`src/rtl/tofpet_readout_arbiter.sv`:
```
// Round-robin drain of six TofPet data FIFOs into one 32-bit stream.
// Each grant is emitted as a header word followed by its burst of FIFO data words.
module tofpet_readout_arbiter #(
    parameter int         MAX_BURST = 256,
    parameter logic [7:0] HDR_TAG   = 8'hCA
) (
    input  logic         CK,
    input  logic         RESET,
    input  logic [5:0]   ENABLE,
    input  logic [191:0] FIFO_DATA,
    input  logic [5:0]   FIFO_EMPTY,
    input  logic [5:0]   FIFO_FULL,
    input  logic [65:0]  FIFO_USEDW,
    output logic [5:0]   FIFO_READ,
    output logic [31:0]  OUT_DATA,
    output logic         OUT_VALID,
    input  logic         OUT_READY,
    output logic         OUT_FIRST,
    output logic         OUT_LAST,
    output logic         BUSY,
    output logic [2:0]   GRANT_CH
);

    typedef enum logic [1:0] {IDLE, HEADER, BURST} state_t;

    typedef struct packed {
        logic [31:0] data;
        logic        first;
        logic        last;
    } entry_t;

    localparam logic [11:0] MAX_N = 12'(MAX_BURST);

    state_t      state, state_nxt;
    logic [2:0]  ch, last_grant;
    logic [11:0] burst_len, remaining;
    logic        inflight, inflight_last;
    entry_t      buf0, buf1;
    logic [1:0]  occ;

    logic [10:0] usedw_ch [6];
    logic [31:0] data_ch  [6];

    logic        pop, space, rd_en, push;
    entry_t      push_entry;
    logic        grant_found;
    logic [2:0]  grant_idx, idx;
    logic [11:0] raw_len, grant_len;

    for (genvar i = 0; i < 6; i++) begin : g_unpack
        assign usedw_ch[i] = FIFO_USEDW[11*i +: 11];
        assign data_ch[i]  = FIFO_DATA[32*i +: 32];
    end

    // Space counts the word already requested last cycle, so a read is only
    // issued when its data is guaranteed a slot when it returns.
    assign pop   = (occ != 2'd0) && OUT_READY;
    assign space = (3'(occ) + 3'(inflight) - 3'(pop)) < 3'd2;

    // NOTE: every variable assigned in an always_comb gets a default first, so
    // no path leaves it unassigned and no latch is inferred.
    always_comb begin
        grant_found = 1'b0;
        grant_idx   = 3'd0;
        idx         = 3'd0;
        for (int k = 1; k <= 6; k++) begin
            idx = 3'((int'(last_grant) + k) % 6);
            if (!grant_found && ENABLE[idx] && !FIFO_EMPTY[idx]) begin
                grant_found = 1'b1;
                grant_idx   = idx;
            end
        end
    end

    // An 11-bit USEDW wraps to zero when full; a non-empty FIFO reporting zero holds one word.
    always_comb begin
        raw_len = {1'b0, usedw_ch[grant_idx]};
        if (FIFO_FULL[grant_idx])
            raw_len = 12'd2048;
        else if (usedw_ch[grant_idx] == 11'd0)
            raw_len = 12'd1;
        grant_len = (raw_len > MAX_N) ? MAX_N : raw_len;
    end

    always_comb begin
        state_nxt  = state;
        rd_en      = 1'b0;
        push       = 1'b0;
        push_entry = '0;
        unique case (state)
            IDLE:   if (grant_found) state_nxt = HEADER;
            HEADER: if (space) state_nxt = BURST;
            BURST: begin
                if (space && !FIFO_EMPTY[ch]) begin
                    rd_en = 1'b1;
                    if (remaining == 12'd1) state_nxt = IDLE;
                end
            end
            default: state_nxt = IDLE;
        endcase
        if (RESET) rd_en = 1'b0;

        // Returning data and a header never coincide: a header is always
        // preceded by an IDLE cycle in which no read was issued.
        if (inflight) begin
            push             = 1'b1;
            push_entry.data  = data_ch[ch];
            push_entry.last  = inflight_last;
        end else if (state == HEADER && space) begin
            push             = 1'b1;
            push_entry.data  = {HDR_TAG, 5'b0, ch, 5'b0, burst_len[10:0]};
            push_entry.first = 1'b1;
        end
    end

    // NOTE: sequential state uses non-blocking assignments so every register
    // samples the pre-edge values regardless of statement order.
    always_ff @(posedge CK) begin
        if (RESET) begin
            state         <= IDLE;
            ch            <= 3'd0;
            last_grant    <= 3'd5;
            burst_len     <= 12'd0;
            remaining     <= 12'd0;
            inflight      <= 1'b0;
            inflight_last <= 1'b0;
            occ           <= 2'd0;
            // NOTE: the two buffer entries are reset too, because the head entry
            // drives OUT_DATA directly and must read zero out of reset.
            buf0          <= '0;
            buf1          <= '0;
        end else begin
            state         <= state_nxt;
            inflight      <= rd_en;
            inflight_last <= rd_en && (remaining == 12'd1);
            if (state == IDLE && grant_found) begin
                ch         <= grant_idx;
                last_grant <= grant_idx;
                burst_len  <= grant_len;
            end
            if (state == HEADER && space) remaining <= burst_len;
            if (rd_en) remaining <= remaining - 12'd1;

            unique case ({push, pop})
                2'b10: begin
                    if (occ == 2'd0) buf0 <= push_entry;
                    else             buf1 <= push_entry;
                    occ <= occ + 2'd1;
                end
                2'b01: begin
                    buf0 <= buf1;
                    occ  <= occ - 2'd1;
                end
                2'b11: begin
                    if (occ == 2'd1) begin
                        buf0 <= push_entry;
                    end else begin
                        buf0 <= buf1;
                        buf1 <= push_entry;
                    end
                end
                default: ;
            endcase
        end
    end

    assign FIFO_READ = rd_en ? (6'b000001 << ch) : 6'b000000;
    assign OUT_VALID = (occ != 2'd0);
    assign OUT_DATA  = buf0.data;
    assign OUT_FIRST = OUT_VALID && buf0.first;
    assign OUT_LAST  = OUT_VALID && buf0.last;
    assign BUSY      = (state != IDLE) || (occ != 2'd0) || inflight;
    assign GRANT_CH  = ch;

endmodule
```
`config.mk`:
```
export PLATFORM = ihp-sg13g2
export DESIGN_NAME = tofpet_readout_arbiter
export DESIGN_NICKNAME = d
export VERILOG_FILES = /design/src/rtl/tofpet_readout_arbiter.sv
export SDC_FILE = /design/constraint.sdc
export NUM_CORES = 1
export LEC_CHECK = 0
export ABC_AREA = 1
export ABC_CLOCK_PERIOD_IN_PS = 3200
export BUFFER_PORTS_ARGS = -buffer_cell sg13g2_buf_2
export CORE_MARGIN = 22
export CORE_UTILIZATION = 52
export DETAILED_ROUTE_END_ITERATION = 6
export GPL_TIMING_DRIVEN = 0
export MAX_ROUTING_LAYER = Metal4
export PLACE_DENSITY = 0.94
export SKIP_CTS_REPAIR_TIMING = 1
export SYNTH_ARGS = -nofsm -noshare
export SYNTH_HDL_FRONTEND = slang
export SYNTH_SLANG_ARGS = --single-unit
```
`constraint.sdc`:
```
create_clock -name CK -period 3.2 [get_ports CK]
set_clock_uncertainty 0.1 [all_clocks]
set_input_delay 0.32 -clock CK [delete_from_list [all_inputs] [get_ports CK]]
set_output_delay 0.32 -clock CK [all_outputs]
set_load 0.01 [all_outputs]
```
==> results of run 1 <==
worst reg2reg max path, stage by stage, from the launching register on:
cell and delay [ns]:
dfrbpq_1 0.18, buf_8 0.08, buf_8 0.08, buf_2 0.12
o21ai_1 0.20, nand2_1 0.11, nor2b_1 0.09, nand2_1 0.05
nand3_1 0.14, nor3_2 0.19, nand3_1 0.20, nand2_2 0.08
nand2_2 0.06, buf_8 0.09, buf_4 0.11, inv_8 0.03
buf_4 0.11, buf_8 0.09, buf_4 0.10, nand2b_1 0.06
nand3_1 0.05, nor2b_2 0.12, nand3_1 0.08, nor2_1 0.08
nand2_1 0.08, nand2_2 0.11, nand2_2 0.09, a21oi_2 0.06
flip-flops by register name (all words and copies together), names as in the netlist:
| register | count |
|---|---|
| buf1 | 34 |
| OUT_DATA | 32 |
| remaining | 12 |
| burst_len | 9 |
| GRANT_CH | 3 |
| buf0 | 2 |
| last_grant | 2 |
| occ | 2 |
| state | 2 |
| inflight | 1 |
| inflight_last | 1 |
placed cells by master, fill, tap and decap left out, drive strengths merged:
| master | instances |
|---|---|
| a21o | 28 |
| a21oi | 149 |
| a221oi | 5 |
| a22oi | 113 |
| and2 | 2 |
| and3 | 8 |
| and4 | 1 |
| buf | 555 |
| dfrbpq | 100 |
| inv | 77 |
| nand2 | 183 |
| nand2b | 39 |
| nand3 | 98 |
| nand3b | 2 |
| nand4 | 1 |
| nor2 | 79 |
| nor2b | 26 |
| nor3 | 10 |
| nor4 | 3 |
| o21ai | 89 |
| or2 | 1 |
| tiehi | 100 |
| xnor2 | 1 |
metal layers:
| layer | routed length [microns] | up-vias | GRT usage [%] |
|---|---|---|---|
| Metal1 | - | 4938 | - |
| Metal3 | 24200 | 1114 | 24.6 |
| Metal5 | 0 | - | - |
| Metal4 | 8470 | 0 | 3.46 |
| Metal2 | 23100 | 4960 | 39.6 |
kinds of logic after synthesis:
family                 after synthesis  synth area share (%)
buffers and inverters              188                  10.5
AO/OA/AOI/OAI                      384                  27.5
flip-flops                         100                  34.9
XOR/XNOR                             1                 0.103
AND/OR/NAND/NOR                    453                  26.9
other                                1                0.0517
area by class of cell:
| cell class | count | area share (%) |
|---|---|---|
| inverters | 65 | 1.99 |
| tie cells | 100 | 3.78 |
| plain buffers | 123 | 5.69 |
| multi-input cells | 838 | 39.9 |
| clock buffers | 17 | 3.90 |
| clock inverters | 12 | 0.340 |
| repair buffers | 415 | 18.9 |
| flip-flops and latches | 100 | 25.5 |
report_power, final:
group          internal [mW]  switching (mW)
Clock                  0.760           0.413
Sequential              2.13           0.136
Combinational           1.71            2.78
Total                   4.61            3.33
stage by stage:
step	instances	area (sq um)	power, mW
4_1_cts	1662	19100	7.69
3_5_place_dp	1633	18300	6.47
6_report	1670	19200	7.94
5_1_grt	1670	19200	8.35
2_1_floorplan	1226	14800	5.07
3_3_place_gp	1548	17700	6.11
path summary, 6_finish.rpt:
path	endpoint	slack, ns	cells past startpoint
worst max-delay path	burst_len[5]	0.11	27
worst min-delay path	buf1[25]	0.21	2
worst max register to register	burst_len[5]	0.11	27
worst min register to register	buf1[25]	0.21	2
==> flow_metrics.tcl, run 1 <==
set metrics [dict create \
    status "complete, but fails checks" \
    failed_checks "fanout limit" \
    crit_path_start_kind "flop" \
    crit_path_start "last_grant[0]" \
    dpl.hpwl_microns 44500 \
    synth.distinct_cells 35 \
    fillers 1238 \
    clk-insertion-delay-late_ns 0.30 \
    ir_worst_vdd_v 0.0191 \
    clock_tree.buffer_depth 2 \
    period_needed_ns 3.09 \
    final_util_pct 72.1 \
    post-synth-top-area-cell "dfrbpq_1" \
    fmax_mhz 324 \
    dieWidth_microns 208 \
    regArea_sq_um 4900 \
    grt-ovfl-total 0 \
    cpPeakStageDelay_ns 0.20 \
    timing.hold.ws_ns 0.213 \
    via_per_inst 6.59 \
    ys_seq_area_share_pct 34.9 \
    htreeDepth 4 \
    synth_common_cells "170 x nand2_1, 140 x a21oi_1, 113 x a22oi_1, 105 x buf_1, 100 x dfrbpq_1" \
    antenna_cells 0 \
    vias 11012 \
    cts_tree "done" \
    worstPathRequired_ns 3.27 \
    initial_core_util_pct 52.6 \
    setup_ws_ns 0.115 \
    grt_max_degree 17 \
    tightest_slew_ns 0.367 \
    synth_top_cell_area_share_pct 34.9 \
    slew_violations 0 \
    portBuffers 322 \
    fin_nets 1939 \
    post_drt_wl_per_cell_microns 33.4 \
    drv_fanout 1 \
    grt_pass1_wl_microns 78400 \
    synth_flop_cell "dfrbpq_1" \
    io_pins 324 \
    postSynthAreaPerCell_sq_um 12.5 \
    drc 0 \
    cellPowerDensity_nw_per_um2 413 \
    crit_fanout 8 \
    cts_num_sinks 100 \
    clockRootBuffer "buf_8" \
    fp.dieH_microns 208 \
    cp.arrival_ns 3.15 \
    drt_wl_total_microns 55800 \
    cts_buffers 17 \
    antenna_left 0 \
    synth_area_sq_um 14000 \
    first_global_vias 10010 \
    drtIter0Drc 1193 \
    post-route-period-util_pct 96.4 \
    multi_input_area_sq_um 7670 \
    die_area_sq_um 43400 \
    yosys.cell_count.top_type "nand2_1" \
    fin_tns_setup_ns 0 \
    worstSetupPathType "reg -> reg" \
    setup_violations 0 \
    synth-seq-cells 100 \
    rows 43 \
    hp-start "buf1[25]" \
    drive_gt1_share_pct 24.5 \
    clkSlewWorstSetupHoldPaths_ns 0.03 \
    endpoint_kind "flop" \
    slew-limit-headroom_pct 85.4 \
    grt_antenna_before_repair 0 \
    synthTopCellsByArea "dfrbpq_1 35%, a21oi_1 9.1%, nand2_1 8.8%" \
    yosys_warnings 1 \
    critPathSlowestCell "o21ai_1" \
    tap_cells 0 \
    p_leak_nw 608 \
    grtUsageTotal_pct 22.8 \
    pre_cts_slack_ns -0.0825 \
    hold_path.class "reg -> reg" \
    maxCapViolCount 0 \
    crit_buf_inv 9 \
    gp_congestion 0.844 \
    critical_path.top_delay_family "simple AND/OR/NAND/NOR gates" \
    core_area_sq_um 26700 \
    syn_inst 1127 \
    finalHoldViolCount 0 \
    dr.pass1.iters 5 \
    area_growth_pct 37.0 \
    r2r_start "last_grant[0]" \
]
(Power assumes the default switching activity.)
==> inputs of run 2 (changes only) <==
- SETUP_SLACK_MARGIN: unset -> 0.2
==> run 2 against run 1 <==
  * The run still ends with fanout limit unresolved
  * Utilization is 0.58 points higher
  * Hold slack worse by 0.0017 ns
  * Critical path depth is 2 lower
  * Die area stayed put
  * Sequential power hardly changed
  * Cell count is 0.48% higher
  * Sequential cell count stayed put
  * Critical path type unchanged
  * Critical endpoint unchanged
==> flow_metrics.tcl, run 2 (synthesis results as in run 1) <==
set metrics [dict create \
    crit_path_start_kind "flop" \
    drc 0 \
    wl_metal2_microns 23000 \
    core_area_sq_um 26700 \
    drive_gt1_share_pct 24.9 \
    multi_input_area_sq_um 7680 \
    portBuffers 322 \
    worstSetupPathType "reg -> reg" \
    regToRegSetupSlack_ns 0.17 \
    largest_reg_flops 34 \
    tap_cells 0 \
    area_growth_pct 38.1 \
    dr_wl_metal3_microns 24500 \
    clkSlewWorstSetupHoldPaths_ns 0.03 \
    io_pins 324 \
    hp-start "buf1[25]" \
    tightest_slew_ns 0.403 \
    final_cell_mix "331 x buf_2, 189 x buf_1, 168 x nand2_1, 140 x a21oi_1, 113 x a22oi_1" \
    fin_nets 1947 \
    fillers 1220 \
    worstPathRequired_ns 3.27 \
    vias 11048 \
    dpl.hpwl_microns 44500 \
    dieWidth_microns 208 \
    die_area_sq_um 43400 \
    htreeDepth 4 \
    fp.dieH_microns 208 \
    ir_worst_vdd_v 0.0207 \
    cp.arrival_ns 3.10 \
    grt_max_degree 17 \
    setup_violations 0 \
    via_per_inst 6.58 \
    crit_path_frequent_cell "nand3_1" \
    r2r_end "burst_len[5]" \
    mostFrequentLayoutCell "buf_2" \
    hold_path.class "reg -> reg" \
    initial_core_util_pct 52.6 \
    crit_fanout 8 \
    crit_buf_inv 7 \
    slew_violations 0 \
    post-route-period-util_pct 94.7 \
    drtIter0Drc 1231 \
    dp_cells 1633 \
    p_leak_nw 603 \
    regMostFlops "buf1" \
    post_drt_wl_per_cell_microns 33.5 \
    hold_depth 2 \
    grtUsageTotal_pct 22.8 \
    failed_checks "fanout limit" \
    grt_antenna_before_repair 0 \
    maxCapViolCount 0 \
    slew-limit-headroom_pct 83.9 \
    cpPeakStageDelay_ns 0.22 \
    r2r_start "last_grant[0]" \
    cp_num_cells 25 \
    antenna_cells 0 \
    first_global_vias 10010 \
    period_needed_ns 3.03 \
    cts_num_sinks 100 \
    holdPathEnd "buf1[25]" \
    status "complete, but fails checks" \
    cts_tree "done" \
    cts_buffers 17 \
    drv_fanout 1 \
    clk-insertion-delay-late_ns 0.30 \
    grt_pass1_wl_microns 78400 \
    wl_metal4_microns 8710 \
    critical_path.top_delay_family "simple AND/OR/NAND/NOR gates" \
    ff2ff_path_depth 25 \
    dr.pass1.iters 5 \
    antenna_left 0 \
    finalHoldViolCount 0 \
    drt_wl_total_microns 56200 \
    rows 43 \
    clock_tree.buffer_depth 2 \
    critPathSlowestCell "nand3_1" \
    fmax_mhz 330 \
    cellPowerDensity_nw_per_um2 417 \
    regArea_sq_um 4900 \
    endpoint_kind "flop" \
    gp_congestion 0.844 \
    grt-ovfl-total 0 \
    total_power_mw 8.08 \
    rsz0062_at_grt "true" \
    finalNonFillerCells 1678 \
    clockRootBuffer "buf_8" \
    crit_path_start "last_grant[0]" \
]
## run 2: cell types whose count changed in the layout (fill, tap and decap cells not counted)
cell,before,now
dfrbpq_2,0,1
buf_4,11,12
nor2_1,73,72
nand2_1,169,168
nand2_2,14,15
dfrbpq_1,100,99
buf_8,10,15
buf_1,187,189
nor2_2,6,7
## run 2: worst max-delay path by stage
stage | slack (ns) | endpoint
finish | 0.17 | burst_len[5]
global placement | 0.60 | FIFO_READ[1]
CTS | -0.1 | burst_len[5]
floorplan | 1.00 | burst_len[1]
global route | 0.06 | burst_len[5]
detailed placement | -0.08 | burst_len[5]
## run 2: area by class of cell
| type | count | share of cell area, % |
|---|---|---|
| timing repair buffer | 423 | 19.5 |
| buffer | 123 | 5.65 |
| clock buffer | 17 | 3.87 |
| clock inverter | 12 | 0.337 |
| inverter | 65 | 1.98 |
| multi-input combinational | 838 | 39.6 |
| tie | 100 | 3.74 |
| sequential | 100 | 25.3 |
## run 2: routing by layer
metal / global-route usage (%) / up-vias / share of wire (%)
Metal1: - / 4947 / -
Metal2: 39.6 / 4997 / 41
Metal3: 24.6 / 1104 / 44
Metal4: 3.46 / 0 / 15
Metal5: - / - / 0
## run 2: tightest hold or removal path, delay by kind of cell (launching register included)
family	cells	cell delay (ns)
compound gates	1	0.06
simple gates	1	0.04
flops	1	0.18
## run 2: power by group
group | switching [mW] | internal (mW) | total [mW]
Sequential | 0.134 | 2.14 | 2.27
Clock | 0.417 | 0.760 | 1.18
Combinational | 2.81 | 1.83 | 4.64
Total | 3.36 | 4.72 | 8.08
## run 2: metrics by stage
step / TNS [ns] / hold slack (ns) / worst slack, ns / cell area (sq um) / utilization (%)
2_1_floorplan: 0 / 0.180 / 1.00 / 14800 / -
3_3_place_gp: 0 / 0.194 / 0.602 / 17700 / 66.3
3_5_place_dp: -0.431 / 0.198 / -0.0825 / 18300 / 68.6
4_1_cts: -0.543 / 0.208 / -0.0960 / 19100 / 71.6
5_1_grt: 0 / 0.224 / 0.0568 / 19400 / 72.6
6_report: 0 / 0.211 / 0.169 / 19400 / 72.6
==> inputs of run 3 (changes only) <==
- MAX_ROUTING_LAYER: Metal4 -> unset
- SETUP_SLACK_MARGIN: 0.2 -> unset
==> run 3 against run 2 <==
  * The run still ends with fanout limit unresolved
  * Hold slack got worse by 0.0012 ns
  * Largest cell class unchanged
  * Combinational power down 4%
  * Via count shrank 1.3%
  * Cell count shrank 0.66%
  * Sequential power is essentially flat
  * Register-to-register slack lost 0.08 ns
==> flow_metrics.tcl, run 3 (synthesis results as in run 1) <==
set metrics [dict create \
    final_cell_mix "332 x buf_2, 184 x buf_1, 169 x nand2_1, 140 x a21oi_1, 113 x a22oi_1" \
    grt_max_degree 17 \
    tap_cells 0 \
    setup_ws_ns 0.0840 \
    core_area_sq_um 26700 \
    p_sw_mw 3.30 \
    fin_nets 1936 \
    grt-ovfl-total 0 \
    wl_metal4_microns 8640 \
    dieWidth_microns 208 \
    via_per_inst 6.54 \
    final_util_pct 71.9 \
    fmax_mhz 321 \
    drv_fanout 1 \
    drtIter0Drc 1202 \
    slew-limit-headroom_pct 85.2 \
    worstPathRequired_ns 3.27 \
    die_area_sq_um 43400 \
    drc 0 \
    antenna_cells 0 \
    slew_violations 0 \
    antenna_left 0 \
    rsz0062_at_grt "true" \
    post-route-period-util_pct 97.4 \
    portBuffers 322 \
    crit_path_start_kind "flop" \
    cts_tree "done" \
    comb_power_share_pct 56.4 \
    clk-insertion-delay-late_ns 0.30 \
    largest_reg_flops 34 \
    rows 43 \
    final_area_sq_um 19200 \
    clockRootBuffer "buf_8" \
    postPlaceCellArea_sq_um 18300 \
    cts_buffers 17 \
    vias 10902 \
    status "complete, but fails checks" \
    endpoint_kind "flop" \
    fillers 1239 \
    first_global_vias 9962 \
    switching_share_pct 41.8 \
    initial_core_util_pct 52.6 \
    ir_worst_vdd_v 0.0196 \
    clkSlewWorstSetupHoldPaths_ns 0.03 \
    cp.arrival_ns 3.19 \
    period_needed_ns 3.12 \
    tightest_slew_ns 0.371 \
    highest_layer "Metal5" \
    clock_tree.buffer_depth 2 \
    wl_metal2_microns 22900 \
    worstSetupPathType "reg -> reg" \
    grt_antenna_before_repair 0 \
    timing.hold.ws_ns 0.210 \
    drt_wl_total_microns 55500 \
    dpl.hpwl_microns 44500 \
    crit_fanout 8 \
    p_leak_nw 609 \
    io_pins 324 \
    pre_cts_slack_ns -0.0825 \
    post_drt_wl_per_cell_microns 33.3 \
    seq_power_share_pct 28.7 \
    cellPowerDensity_nw_per_um2 411 \
    regMostFlops "buf1" \
    p_int_mw 4.59 \
    cts_num_sinks 100 \
    area_growth_pct 36.7 \
    setup_violations 0 \
    grtUsageTotal_pct 16.3 \
    failed_checks "fanout limit" \
    dr_wl_metal3_microns 23300 \
    grt_pass1_wl_microns 77500 \
    p_clk_share_pct 14.9 \
    mostFrequentLayoutCell "buf_2" \
    fp.dieH_microns 208 \
    finalHoldViolCount 0 \
    drive_gt1_share_pct 24.5 \
    maxCapViolCount 0 \
    hold_path.class "reg -> reg" \
    gp_congestion 0.661 \
    htreeDepth 4 \
    dr.pass1.iters 5 \
]
==> run 3: per-stage QoR <==
step,TNS [ns],cells,power [mW]
after CTS,-0.543,1662,7.69
after floorplan,0,1226,5.07
after detailed placement,-0.431,1633,6.47
after global routing,-0.628,1667,8.33
final,0,1667,7.90
after global placement,0,1548,6.11
==> run 3: cell type report <==
class / count / area [sq um] / area share, %
clock buffer: 17 / 749 / 3.90
sequential: 100 / 4900 / 25.5
clock inverter: 12 / 65.3 / 0.340
tie: 100 / 726 / 3.78
inverter: 65 / 381 / 1.98
buffer: 123 / 1090 / 5.70
multi-input combinational: 838 / 7670 / 40.0
timing repair buffer: 412 / 3610 / 18.8
==> run 3: routing by layer <==
| metal | global-route usage, % | vias to the layer above |
|---|---|---|
| Metal5 | 0.269 | - |
| Metal4 | 4.65 | 81 |
| Metal3 | 24.0 | 1038 |
| Metal2 | 38.3 | 4862 |
| Metal1 | - | 4921 |
==> run 3: worst paths after layout <==
path / from / end / slack, ns / cells past startpoint
setup / recovery: last_grant[0] / burst_len[5] / 0.08 / 27
setup reg to reg: last_grant[0] / burst_len[5] / 0.08 / 27
hold reg to reg: buf1[25] / buf1[25] / 0.21 / 2
hold / removal: buf1[25] / buf1[25] / 0.21 / 2
==> run 3: worst max-delay path: stages, from the launching register on <==
cell and delay [ns]:
dfrbpq_1 0.18, buf_8 0.08, buf_8 0.07, buf_2 0.12, o21ai_1 0.20, nand2_1 0.11, nor2b_1 0.09, nand2_1 0.05
nand3_1 0.15, nor3_2 0.20, nand3_1 0.21, nand2_2 0.09, nand2_2 0.06, buf_8 0.09, buf_4 0.11, inv_8 0.03
buf_4 0.11, buf_8 0.08, buf_2 0.11, nand2b_1 0.07, nand3_1 0.05, nor2b_2 0.13, nand3_1 0.08, nor2_1 0.08
nand2_1 0.08, nand2_2 0.11, nand2_2 0.09, a21oi_2 0.06
==> run 3: power by group through the flow <==
stage / Clock (mW) / Sequential, mW / Combinational (mW)
6_report: 1.17 / 2.27 / 4.45
3_5_place_dp: 0 / 2.27 / 4.20
2_1_floorplan: 0 / 2.23 / 2.84
4_1_cts: 1.16 / 2.26 / 4.26
3_3_place_gp: 0 / 2.26 / 3.85
5_1_grt: 1.21 / 2.28 / 4.83
